[config.mk]
export PLATFORM = asap7
export DESIGN_NAME = multicycle_ctrl
export DESIGN_NICKNAME = d
export VERILOG_FILES = /design/src/rtl/multicycle_ctrl.sv
export SDC_FILE = /design/constraint.sdc
export NUM_CORES = 1
export LEC_CHECK = 0
export BUFFER_PORTS_ARGS = -buffer_cell BUFx2_ASAP7_75t_R
export CAP_MARGIN = 20
export CORE_AREA = 1 1 6.7 6.9
export CORNER = BC
export CTS_CLUSTER_DIAMETER = 15
export DETAILED_ROUTE_END_ITERATION = 6
export DIE_AREA = 0 0 7.7 7.9
export HOLD_SLACK_MARGIN = 15.0
export PLACE_DENSITY_LB_ADDON = 0.08
export SYNTH_ARGS = -nofsm -noshare
export SYNTH_HDL_FRONTEND = slang
export SYNTH_SLANG_ARGS = --single-unit
[constraint.sdc]
# times in ps, capacitances in fF
create_clock -name clk -period 229 [get_ports clk]
set_clock_uncertainty 5 [all_clocks]
set_input_delay 11.45 -clock clk [delete_from_list [all_inputs] [get_ports clk]]
set_output_delay 11.45 -clock clk [all_outputs]
set_load 1 [all_outputs]
[src/rtl/multicycle_ctrl.sv]
`default_nettype none
// ---------------------------------------------------------------------------
// Module      : multicycle_ctrl
// Description : Main control FSM of a multicycle RISC-V subset core with a
//               bounded memory-wait timeout.
// Revision    : 1.0 - initial release
// ---------------------------------------------------------------------------
module multicycle_ctrl #(
   parameter int WAIT_MAX = 15
) (
   input  logic       clk,
   input  logic       rst,
   input  logic [6:0] opcode,
   input  logic       zero,
   input  logic       mem_ready,
   output logic       PCWrite,
   output logic       AdrSrc,
   output logic       IRWrite,
   output logic       MemWrite,
   output logic       RegWrite,
   output logic [1:0] ResultSrc,
   output logic [1:0] ALUSrcA,
   output logic [1:0] ALUSrcB,
   output logic [1:0] ALUOP,
   output logic [1:0] ImmSrc,
   output logic       illegal,
   output logic       mem_err,
   output logic [3:0] state
);

   localparam int            CW          = $clog2(WAIT_MAX + 1);
   localparam logic [CW-1:0] c_WAIT_LAST = CW'(WAIT_MAX - 1);
   localparam logic [6:0]    c_OP_LOAD   = 7'b0000011;
   localparam logic [6:0]    c_OP_STORE  = 7'b0100011;
   localparam logic [6:0]    c_OP_RTYPE  = 7'b0110011;
   localparam logic [6:0]    c_OP_ITYPE  = 7'b0010011;
   localparam logic [6:0]    c_OP_JAL    = 7'b1101111;
   localparam logic [6:0]    c_OP_BEQ    = 7'b1100011;

   typedef enum logic [3:0] {
      S_FETCH    = 4'd0,
      S_DECODE   = 4'd1,
      S_MEMADR   = 4'd2,
      S_MEMREAD  = 4'd3,
      S_MEMWB    = 4'd4,
      S_MEMWRITE = 4'd5,
      S_EXECR    = 4'd6,
      S_ALUWB    = 4'd7,
      S_EXECI    = 4'd8,
      S_JAL      = 4'd9,
      S_BEQ      = 4'd10
   } state_t;

   state_t        r_state;
   state_t        w_next;
   logic [CW-1:0] r_cnt;
   logic          w_waiting;
   logic          w_timeout;

   assign state     = r_state;
   assign w_waiting = ((r_state == S_FETCH) || (r_state == S_MEMREAD) ||
                       (r_state == S_MEMWRITE)) && !mem_ready;
   assign w_timeout = w_waiting && (r_cnt == c_WAIT_LAST);

   always_ff @(posedge clk) begin
      if (rst) begin
         r_state <= S_FETCH;
         r_cnt   <= '0;
      end else begin
         r_state <= w_next;
         // A timeout restarts the wait window even when FETCH re-enters itself
         if ((w_next != r_state) || w_timeout)
            r_cnt <= '0;
         else if (w_waiting)
            r_cnt <= r_cnt + CW'(1);
      end
   end

   always_comb begin
      w_next    = r_state;
      PCWrite   = 1'b0;
      AdrSrc    = 1'b0;
      IRWrite   = 1'b0;
      MemWrite  = 1'b0;
      RegWrite  = 1'b0;
      ResultSrc = 2'b00;
      ALUSrcA   = 2'b00;
      ALUSrcB   = 2'b00;
      ALUOP     = 2'b00;
      ImmSrc    = 2'b00;
      illegal   = 1'b0;
      mem_err   = 1'b0;
      case (r_state)
         S_FETCH: begin
            ALUSrcB   = 2'b10;
            ResultSrc = 2'b10;
            IRWrite   = mem_ready;
            PCWrite   = mem_ready;
            if (mem_ready) w_next = S_DECODE;
         end
         S_DECODE: begin
            ALUSrcA = 2'b01;
            ALUSrcB = 2'b01;
            ImmSrc  = 2'b10;
            case (opcode)
               c_OP_LOAD, c_OP_STORE: w_next = S_MEMADR;
               c_OP_RTYPE:            w_next = S_EXECR;
               c_OP_ITYPE:            w_next = S_EXECI;
               c_OP_JAL:              w_next = S_JAL;
               c_OP_BEQ:              w_next = S_BEQ;
               default: begin
                  w_next  = S_FETCH;
                  illegal = 1'b1;
               end
            endcase
         end
         S_MEMADR: begin
            ALUSrcA = 2'b10;
            ALUSrcB = 2'b01;
            if (opcode == c_OP_STORE) begin
               ImmSrc = 2'b01;
               w_next = S_MEMWRITE;
            end else begin
               w_next = S_MEMREAD;
            end
         end
         S_MEMREAD: begin
            AdrSrc = 1'b1;
            if (mem_ready) w_next = S_MEMWB;
         end
         S_MEMWB: begin
            ResultSrc = 2'b01;
            RegWrite  = 1'b1;
            w_next    = S_FETCH;
         end
         S_MEMWRITE: begin
            AdrSrc   = 1'b1;
            MemWrite = 1'b1;
            if (mem_ready) w_next = S_FETCH;
         end
         S_EXECR: begin
            ALUSrcA = 2'b10;
            ALUOP   = 2'b10;
            w_next  = S_ALUWB;
         end
         S_EXECI: begin
            ALUSrcA = 2'b10;
            ALUSrcB = 2'b01;
            ALUOP   = 2'b10;
            w_next  = S_ALUWB;
         end
         S_ALUWB: begin
            RegWrite = 1'b1;
            w_next   = S_FETCH;
         end
         S_JAL: begin
            ALUSrcA = 2'b01;
            ALUSrcB = 2'b10;
            ImmSrc  = 2'b11;
            PCWrite = 1'b1;
            w_next  = S_ALUWB;
         end
         S_BEQ: begin
            ALUSrcA = 2'b10;
            ALUOP   = 2'b01;
            ImmSrc  = 2'b10;
            PCWrite = zero;
            w_next  = S_FETCH;
         end
         default: w_next = S_FETCH;
      endcase
      // Timeout suppresses architectural writes but leaves the write strobe alone
      if (w_timeout) begin
         mem_err  = 1'b1;
         IRWrite  = 1'b0;
         PCWrite  = 1'b0;
         RegWrite = 1'b0;
         w_next   = S_FETCH;
      end
   end

endmodule
`default_nettype wire

[asap7_excerpts/config.mk]
# Excerpt of asap7/config.mk
# The design's config.mk overrides what is set with ?=.
export DONT_USE_CELLS          = *x1p*_ASAP7* *xp*_ASAP7*
export DONT_USE_CELLS          += SDF* ICG*
export MIN_ROUTING_LAYER       ?= M2
export MIN_CLK_ROUTING_LAYER   ?= M4
export MAX_ROUTING_LAYER       ?= M7
[asap7_excerpts/tech.lef]
# Excerpt of asap7/lef/asap7_tech_1x_201209.lef
LAYER M1
  TYPE ROUTING ;
  DIRECTION VERTICAL ;
  PITCH 0.036 ;
  WIDTH 0.018 ;
END M1
LAYER M2
  TYPE ROUTING ;
  DIRECTION HORIZONTAL ;
  WIDTH 0.018 ;
  PITCH 0.045 0.036 ;
END M2
LAYER M3
  TYPE ROUTING ;
  DIRECTION VERTICAL ;
  PITCH 0.036 ;
  WIDTH 0.018 ;
END M3
LAYER M4
  TYPE ROUTING ;
  DIRECTION HORIZONTAL ;
  PITCH 0.048 ;
  WIDTH 0.024 ;
END M4
LAYER M5
  TYPE ROUTING ;
  DIRECTION VERTICAL ;
  PITCH 0.048 ;
  WIDTH 0.024 ;
END M5
LAYER M6
  TYPE ROUTING ;
  DIRECTION HORIZONTAL ;
  PITCH 0.064 ;
  WIDTH 0.032 ;
END M6
LAYER M7
  TYPE ROUTING ;
  DIRECTION VERTICAL ;
  PITCH 0.064 ;
  WIDTH 0.032 ;
  TYPE ROUTING ;
  DIRECTION VERTICAL ;
END M7
# Excerpt of asap7/lef/asap7sc7p5t_28_R_1x_220121a.lef
SITE asap7sc7p5t
  CLASS CORE ;
  SIZE 0.054 BY 0.270 ;
END asap7sc7p5t
[asap7_excerpts/setRC.tcl]
# Excerpt of asap7/setRC.tcl
# Resistance in kohm and capacitance in fF, per um of wire. Final timing uses extracted values instead.
set_layer_rc -layer M2 -resistance 4.62311E-02 -capacitance 1.84542E-01
set_layer_rc -layer M3 -resistance 3.63251E-02 -capacitance 1.53955E-01
set_layer_rc -layer M4 -resistance 2.03083E-02 -capacitance 1.89434E-01
set_layer_rc -layer M5 -resistance 1.93005E-02 -capacitance 1.71593E-01
set_layer_rc -layer M6 -resistance 1.18619E-02 -capacitance 1.76146E-01
set_layer_rc -layer M7 -resistance 1.25311E-02 -capacitance 1.47030E-01
set_wire_rc -signal -resistance 3.23151E-02 -capacitance 1.73323E-01
set_wire_rc -clock -resistance 5.13971E-02 -capacitance 1.44549E-01
[asap7_excerpts/cells.lib]
/* Parts of the Liberty data used for synthesis and timing (excerpt, values as in the source). It
   holds, for a selection of cell families, the type with the most total area after synthesis. It
   also covers part of the worst setup path after synthesis. Some of that path's arcs have their
   delay table, in full. All files have the units and conditions of the first. Other cells,
   attributes and tables are omitted. */
/* asap7/lib/NLDM/asap7sc7p5t_AO_RVT_FF_nldm_211120.lib.gz */
library (asap7sc7p5t_AO_RVT_FF_nldm_211120) {
  delay_model : table_lookup;
  capacitive_load_unit (1,ff);
  leakage_power_unit : "1pW";
  time_unit : "1ps";
  voltage_unit : "1V";
  nom_temperature : 0;
  nom_voltage : 0.77;
  operating_conditions (PVT_0P77V_0C) {
    process : 1;
    temperature : 0;
    voltage : 0.77;
  }
  cell (AO21x1_ASAP7_75t_R) {
    area : 0.08748;
    leakage_power () {
      value : 82.0151;
    }
    pin (Y) {
      direction : output;
      function : "(A1 * A2) + (B)";
      max_capacitance : 46.08;
    }
    pin (A1) {
      direction : input;
      capacitance : 0.620008;
    }
    pin (A2) {
      direction : input;
      capacitance : 0.634173;
    }
    pin (B) {
      direction : input;
      capacitance : 0.634463;
    }
  }
}
/* asap7/lib/NLDM/asap7sc7p5t_INVBUF_RVT_FF_nldm_220122.lib.gz */
library (asap7sc7p5t_INVBUF_RVT_FF_nldm_211120) {
  lu_table_template (delay_template_7x7_x1) {
    variable_1 : input_net_transition;
    variable_2 : total_output_net_capacitance;
  }
  cell (BUFx3_ASAP7_75t_R) {
    area : 0.08748;
    pin (Y) {
      direction : output;
      function : "A";
      max_capacitance : 92.16;
      timing () {
        related_pin : "A";
        timing_sense : positive_unate;
        timing_type : combinational;
        cell_rise (delay_template_7x7_x1) {
          index_1 ("5, 10, 20, 40, 80, 160, 320");
          index_2 ("1.44, 2.88, 5.76, 11.52, 23.04, 46.08, 92.16");
          values ( \
            "11.5991, 13.2707, 16.1685, 21.4832, 31.7658, 52.1587, 92.8633", \
            "13.1278, 14.7776, 17.6644, 22.9715, 33.2555, 53.6453, 94.3518", \
            "15.8255, 17.495, 20.3944, 25.6585, 35.9459, 56.3511, 97.0527", \
            "19.397, 21.1285, 24.0605, 29.4169, 39.6587, 60.0748, 100.767", \
            "24.01, 25.8579, 28.8689, 34.2457, 44.549, 64.9698, 105.804", \
            "29.7434, 31.8028, 35.0564, 40.4207, 50.6544, 71.1613, 111.883", \
            "36.184, 38.5544, 42.1955, 48.0169, 58.3653, 78.6883, 119.356" \
          );
        }
      }
    }
    pin (A) {
      direction : input;
      capacitance : 0.693513;
    }
  }
}
/* asap7/lib/NLDM/asap7sc7p5t_SIMPLE_RVT_FF_nldm_211120.lib.gz */
library (asap7sc7p5t_SIMPLE_RVT_FF_nldm_250407) {
  lu_table_template (delay_template_7x7) {
    variable_1 : input_net_transition;
    variable_2 : total_output_net_capacitance;
  }
  cell (AND3x1_ASAP7_75t_R) {
    area : 0.08748;
    cell_leakage_power : 64.4823;
    leakage_power () {
      value : 64.4823;
    }
    pin (Y) {
      direction : output;
      function : "(A * B * C)";
      max_capacitance : 46.08;
      timing () {
        related_pin : "B";
        timing_sense : positive_unate;
        timing_type : combinational;
        cell_rise (delay_template_7x7) {
          index_1 ("5, 10, 20, 40, 80, 160, 320");
          index_2 ("0.72, 1.44, 2.88, 5.76, 11.52, 23.04, 46.08");
          values ( \
            "16.7725, 19.377, 23.8259, 31.8249, 47.072, 77.2787, 137.556", \
            "17.7186, 20.3156, 24.7689, 32.771, 48.0234, 78.2219, 138.515", \
            "19.5793, 22.1907, 26.653, 34.652, 49.9277, 80.1295, 140.418", \
            "22.2795, 24.9614, 29.5257, 37.6974, 53.023, 83.2383, 143.532", \
            "26.2325, 28.9676, 33.5729, 41.7565, 57.2065, 87.5833, 147.897", \
            "31.7725, 34.6854, 39.4779, 47.7063, 63.1082, 93.4879, 153.993", \
            "39.2848, 42.629, 47.7858, 56.3258, 71.9671, 102.407, 162.912" \
          );
        }
      }
    }
    pin (A) {
      direction : input;
      capacitance : 0.653322;
    }
    pin (B) {
      direction : input;
      capacitance : 0.612447;
    }
    pin (C) {
      direction : input;
      capacitance : 0.645417;
    }
  }
  cell (OR3x1_ASAP7_75t_R) {
    area : 0.08748;
    cell_leakage_power : 72.8067;
    leakage_power () {
      value : 72.8067;
    }
    pin (Y) {
      direction : output;
      function : "(A) + (B) + (C)";
      max_capacitance : 46.08;
      timing () {
        related_pin : "C";
        timing_sense : positive_unate;
        timing_type : combinational;
        cell_fall (delay_template_7x7) {
          index_1 ("5, 10, 20, 40, 80, 160, 320");
          index_2 ("0.72, 1.44, 2.88, 5.76, 11.52, 23.04, 46.08");
          values ( \
            "19.7481, 22.3152, 26.5745, 33.9556, 47.627, 74.3527, 127.546", \
            "20.6325, 23.1986, 27.4568, 34.8433, 48.5186, 75.2448, 128.466", \
            "22.3352, 24.8895, 29.1497, 36.5426, 50.231, 76.9363, 130.167", \
            "24.8863, 27.5249, 31.9081, 39.4055, 53.1461, 79.8719, 133.097", \
            "28.8688, 31.6153, 36.1276, 43.787, 57.6517, 84.5071, 137.781", \
            "35.5537, 38.5003, 43.2339, 51.0964, 65.1403, 92.0723, 145.468", \
            "46.9844, 50.262, 55.4162, 63.687, 78.1133, 105.19, 158.615" \
          );
        }
      }
    }
    pin (A) {
      direction : input;
      capacitance : 0.653695;
    }
    pin (B) {
      direction : input;
      capacitance : 0.613187;
    }
    pin (C) {
      direction : input;
      capacitance : 0.646268;
    }
  }
  cell (XOR2x2_ASAP7_75t_R) {
    area : 0.16038;
    cell_leakage_power : 157.72;
    leakage_power () {
      value : 157.72;
    }
    pin (Y) {
      direction : output;
      function : "(A * !B) + (!A * B)";
      max_capacitance : 92.16;
    }
    pin (A) {
      direction : input;
      capacitance : 0.995826;
    }
    pin (B) {
      direction : input;
      capacitance : 1.08174;
    }
  }
}
/* asap7/lib/NLDM/asap7sc7p5t_SEQ_RVT_FF_nldm_220123.lib */
library (asap7sc7p5t_SEQ_RVT_FF_nldm_220123) {
  cell (DFFHQNx1_ASAP7_75t_R) {
    area : 0.2916;
    leakage_power () {
      value : 150.698;
    }
    pin (QN) {
      direction : output;
      function : "IQN";
      max_capacitance : 46.08;
    }
    pin (CLK) {
      direction : input;
      capacitance : 0.52201;
    }
    pin (D) {
      direction : input;
      capacitance : 0.62135;
    }
    ff (IQN,IQNN) {
      clocked_on : "CLK";
      next_state : "!D";
    }
  }
}
[Yosys cells after proc, flatten, opt, wreduce, memory -nomap -nowiden]
Cells that the tools add are included.
Word-level totals
  register bits after elaboration: 8
  input bits: 11
  word-level logic and storage cells: 64
  output and inout port bits: 21
Operators by class
  muxes and demuxes: 24
  add/subtract/negate cells: 1
  equality and inequality tests: 18
  reduce and logical (&&, ||, !) cells: 19
Operators by type and width (number)
  case mux 4 bit (6 select lines): 1
  case mux 4 bit (5 select lines): 1
  equality test 4 x 3 -> 1 bit (second input constant): 4
  equality test 4 bit (second input constant): 4
  two-way mux 4 bit: 4
  case mux 2 bit (2 select lines): 4
  OR reduction 2 bit: 8
  equality test 7 x 6 -> 1 bit (second input constant): 2
  equality test 7 bit (second input constant): 2
  two-way mux 1 bit: 11
  equality test 4 x 2 -> 1 bit (second input constant): 2
  equality test 7 x 2 -> 1 bit (second input constant): 1
  equality test 7 x 5 -> 1 bit (second input constant): 1
  case mux 2 bit (3 select lines): 1
  OR reduction 3 bit: 2
  OR reduction 6 bit: 1
  adder 4 x 1 -> 4 bit (second input constant): 1
  equality test 4 x 1 -> 1 bit (second input constant): 1
  zero test 4 bit: 1
  != test 4 bit: 1
  OR reduction 4 bit: 1
  logical OR 1 bit: 3
  two-way mux 3 bit: 1
  case mux 1 bit (3 select lines): 1
  2 further kinds: 3

[Logic depth before layout (Yosys ltp)]
  word-level depth: 9
  gate-level depth with buffers: 8
  gate-level depth less buffers: 7

[Worst setup path before layout]
OpenSTA, ideal clock, no wires.
  path kind: reg-to-reg
  start point: reg r_state[1] (netlist: state[1])
  end point: reg r_cnt[3]
  stages on the path, launching flop included: 8
  path slack: 18.0 ps
  period minus slack after synthesis: 211.0 ps
  arrival time: 190.8 ps
  library setup time: 15.2 ps
  required time: 208.8 ps
  buffers on the path: 1
  path through: DFFHQNx1 -> BUFx3 -> AND3x1 -> AOI21x1 -> OR3x1 -> OR3x1 -> XOR2x2 -> AND3x2
On the way
  word-level cells in the longest chain between the ends: 9
  elaborated cells on any way between the ends: 21
  those cells by class: eq/ne (8); mux (5); reduce/logical (8)
RTL lines
  start: declaration: RTL line 54  | state_t r_state;
  start signal: assignment: RTL line 70  | r_state <= w_next;
  branches (longest 9 deep; another with case mux 4 bit (6 select lines))
  end signal: assignment: RTL line 75  | r_cnt <= r_cnt + CW'(1);
  end: declaration: RTL line 56  | logic [CW-1:0] r_cnt;
Several ways; the timed one is not identified.
A chain may end at the register's enable or synchronous reset.

[Final worst setup path]
  start point: reg r_state[3] (netlist: state[3])
  end point: reg r_cnt[2]
Same word-level chain as after synthesis.

[Use of the excerpt's cells after synthesis]
Instances and area
  DFFHQNx1: number 8, area 2.333 um^2
  AND3x1: number 11, area 0.962 um^2
  XOR2x2: number 5, area 0.802 um^2
  AO21x1: number 8, area 0.700 um^2
  OR3x1: number 7, area 0.612 um^2
  BUFx3: number 3, area 0.262 um^2
  other types (32): number 82, area 8.398 um^2
  all cells: number 124, area 14.070 um^2

[Cell delays on the worst setup path before layout]
OpenSTA, ideal clock, no wires.
Start of the path
  path kind: reg-to-reg
  launch clock arrival: 0.0 ps
Arc by arc
  DFFHQNx1: arc CLK to QN, transitions rise to rise, input transition 0.0 ps, fanout 3, load capacitance 2.30 fF, cell delay 38.8 ps, output arrival 38.8 ps
  BUFx3: arc A to Y, transitions rise to rise, input transition 22.4 ps, fanout 10, load capacitance 6.01 fF, cell delay 21.1 ps, output arrival 59.9 ps
  AND3x1: arc B to Y, transitions rise to rise, input transition 15.4 ps, fanout 1, load capacitance 1.24 fF, cell delay 20.6 ps, output arrival 80.5 ps
  AOI21x1: arc B to Y, transitions rise to fall, input transition 12.2 ps, fanout 3, load capacitance 2.34 fF, cell delay 10.4 ps, output arrival 90.8 ps
  OR3x1: arc C to Y, transitions fall to fall, input transition 15.4 ps, fanout 4, load capacitance 3.40 fF, cell delay 29.7 ps, output arrival 120.6 ps
  OR3x1: arc C to Y, transitions fall to fall, input transition 21.6 ps, fanout 2, load capacitance 1.68 fF, cell delay 25.8 ps, output arrival 146.4 ps
  XOR2x2: arc B to Y, transitions fall to rise, input transition 13.6 ps, fanout 1, load capacitance 0.65 fF, cell delay 25.0 ps, output arrival 171.4 ps
  AND3x2: arc C to Y, transitions rise to rise, input transition 6.7 ps, fanout 1, load capacitance 0.62 fF, cell delay 19.4 ps, output arrival 190.8 ps
End of the path
  arrival time: 190.8 ps
  required time: 208.8 ps
  path slack: 18.0 ps

==> impl_metrics.yaml <==
clock_tree:
  htreeDepth: 1
  cts_setup_buffers: 0
  cts_made_buffers: 3
  cts_root_buf: "BUFx2"
  cts_resized: 0
  clkSlewWorstSetupHoldPaths_ps: 11
  cts_tree: "built"
  cts.sinks: 8
  clock_path_buffers: 2
  clk_latency_ps: 27
run:
  cap_viol_max_count: 0
drt:
  detail_route.iter0.violations: 22
  dr_wl_m4_um: 23
  wl_per_cell_um: 1.503
  topRoutingLayerUsed: "M5"
  ant_nets: 0
  via_per_inst: 6.442
  vias: 1282
  drt_wl_total_um: 299
  route.m3.wl_um: 142
  dr.pass1.iters: 2
  wl_m2_um: 119
  drc_errors: 0
setup_path:
  critical_path_class: "flop to flop"
  start_kind: "flop"
  critPathCaptureType: "flop"
  crit_path_start: "state[3]"
  arrival_ps: 230
  cp_max_fo: 8
  r2r-start: "state[3]"
  crit_required_ps: 244
sta:
  tightestPinTransition_ps: 59.40
  min_period_ps: 214.5
  rsz0062_at_grt: "no"
  final.period_utilization_pct: 93.66
  hold_viol: 0
  slew_violations: 0
  setup_violations: 0
  slew-limit-headroom_pct: 81.44
  setup_tns_ps: 0
  fmax_ghz: 4.663
finish:
  syn_to_final_growth_pct: 24.25
  stdcell_area_um2: 17.48
  nNetsFinal: 170
  drive_gt1_share_pct: 48.41
  antennaDiodeCount: 0
placement:
  io_buffers: 31
  placed_area_um2: 17.04
  hpwl_um: 236.3
  gp_congestion: 0.4861
pwr:
  power.total_uw: 137.7
  cellPowerDensity_nw_per_um2: 7876
  leakage_uw: 0.01206
  ir_drop_v: 0.005152
global_routing:
  grt_overflow: 0
  grt_start_max_net_pins: 19
  grt_pass1_vias: 1201
  grt_pass1_wl_um: 515
  grtUsageTotal_pct: 6.340
floorplanning:
  fp.dieW_um: 7.700
  core_area_um2: 32.15
  io_pins: 32
  initial_core_util_pct: 43.76
  row_count: 21
  die_h_um: 7.900
  fp.dieArea_um2: 60.83
hold_path:
  hold_path.class: "primary input to flop"
  hp-start: "rst"
yosys:
  async_reset_ff_share_pct: 0
  dominantRegCellSynth: "DFFHQNx1"
  synth_area_um2: 14.07
  syn_area_per_cell_um2: 0.1135
  yosys_warnings: 1
  ys_ff_latch: 8
  synthCells: 124
  synth_nets: 135
  ys_seq_area_share_pct: 16.58
  ys_types: 38
run_status:
  status: "completed"
[Yosys cell counts, types with 4 or more instances]
library cell	n	area [um2]
AND2x2	5	0.4374
AND3x1	11	0.9623
AND4x1	7	0.7144
AO21x1	8	0.6998
DFFHQNx1	8	2.333
INVx1	8	0.3499
NAND2x1	4	0.3499
NOR2x1	4	0.3499
OA211x2	4	0.4666
OR3x1	7	0.6124
OR4x1	6	0.6124
OR5x1	5	0.5832
XOR2x2	5	0.8019
[critical path: stages, from the launching register on]
cell and delay, ps:
DFFHQNx1 60, BUFx3 27, AND4x1 25, AO32x1 25, OR3x1 16, AND3x4 20, AND4x2 25
[routing by layer]
layer,vias to the layer above,track usage [%]
M1,529,-
M2,666,14.12
M3,66,12.31
M4,21,2.597
M5,0,1.805
M6,0,0
M7,-,0
[what timing repair did]
item                                   in CTS  in global routing
setup endpoints to repair                   0                  0
hold buffers                                3                  0
endpoints found under the hold margin       4                  0
[path summary, 6_finish.rpt]
kind / to / slack (ps) / cells past startpoint
max: r_cnt[2] / 15 / 6
min: state[3] / 22 / 5
max reg2reg: r_cnt[2] / 15 / 6
min reg2reg: r_cnt[0] / 44 / 2
[state kept, by name, summed over array words and instances, names as in the netlist]
signal / cells
r_cnt: 4
state: 4
[through the flow]
step           util [%]  hold slack [ps]  worst slack (ps)  cells
6_report          54.38            21.88             14.52    199
5_1_grt           54.38            22.80             9.490    199
4_1_cts           54.38            21.28             15.94    199
3_5_place_dp      53.02            16.85             10.89    193
3_3_place_gp      53.02            16.66             11.81    193
2_1_floorplan         -            2.839             18.01    124
[logic make-up (layout without fill, tap and decap cells)]
kind of cell,Yosys count,count (layout),share of synthesized area (%)
and+or+nand+nor,64,64,45.70
xor gates and xnor gates,6,6,6.839
DFF,8,8,16.58
adders and majority gates,1,1,0.9326
AOI/OAI and AO/OA,24,24,18.55
buffers and inverters,21,54,11.40
[cells in the final DEF, fill, tap and decap left out, types with 2 or more instances in the layout]
cell      instances
AND2x2            5
AND3x1           11
AND3x2            3
AND4x1            7
AND4x2            2
AND5x1            2
AO21x1            8
AO32x1            2
BUFx2            37
BUFx3             6
DFFHQNx1          8
INVx1             8
NAND2x1           4
NOR2x1            4
OA211x2           4
OA21x2            2
OAI21x1           3
OAI22x1           2
OR2x2             3
OR3x1             7
OR4x1             6
OR5x1             5
XOR2x2            5
[report_power, final]
part | total (uW) | leakage [uW] | switching, uW | internal, uW
combinational | 47.6 | 0.0106 | 23.1 | 24.5
sequential | 55.8 | 0.00131 | 1.46 | 54.3
clock | 34.3 | 0.000130 | 16.8 | 17.5
[area by class of cell]
| class | instances | area, um2 |
|---|---|---|
| Fill cell | 195 | 14.67 |
| Multi-Input combinational cell | 95 | 10.13 |
| Timing Repair Buffer | 40 | 3.003 |
| Sequential cell | 8 | 2.333 |
| Tap cell | 42 | 1.225 |
| Inverter | 11 | 0.5686 |
| Clock buffer | 3 | 0.2187 |
Note: power is estimated with default switching activity, not from simulation.
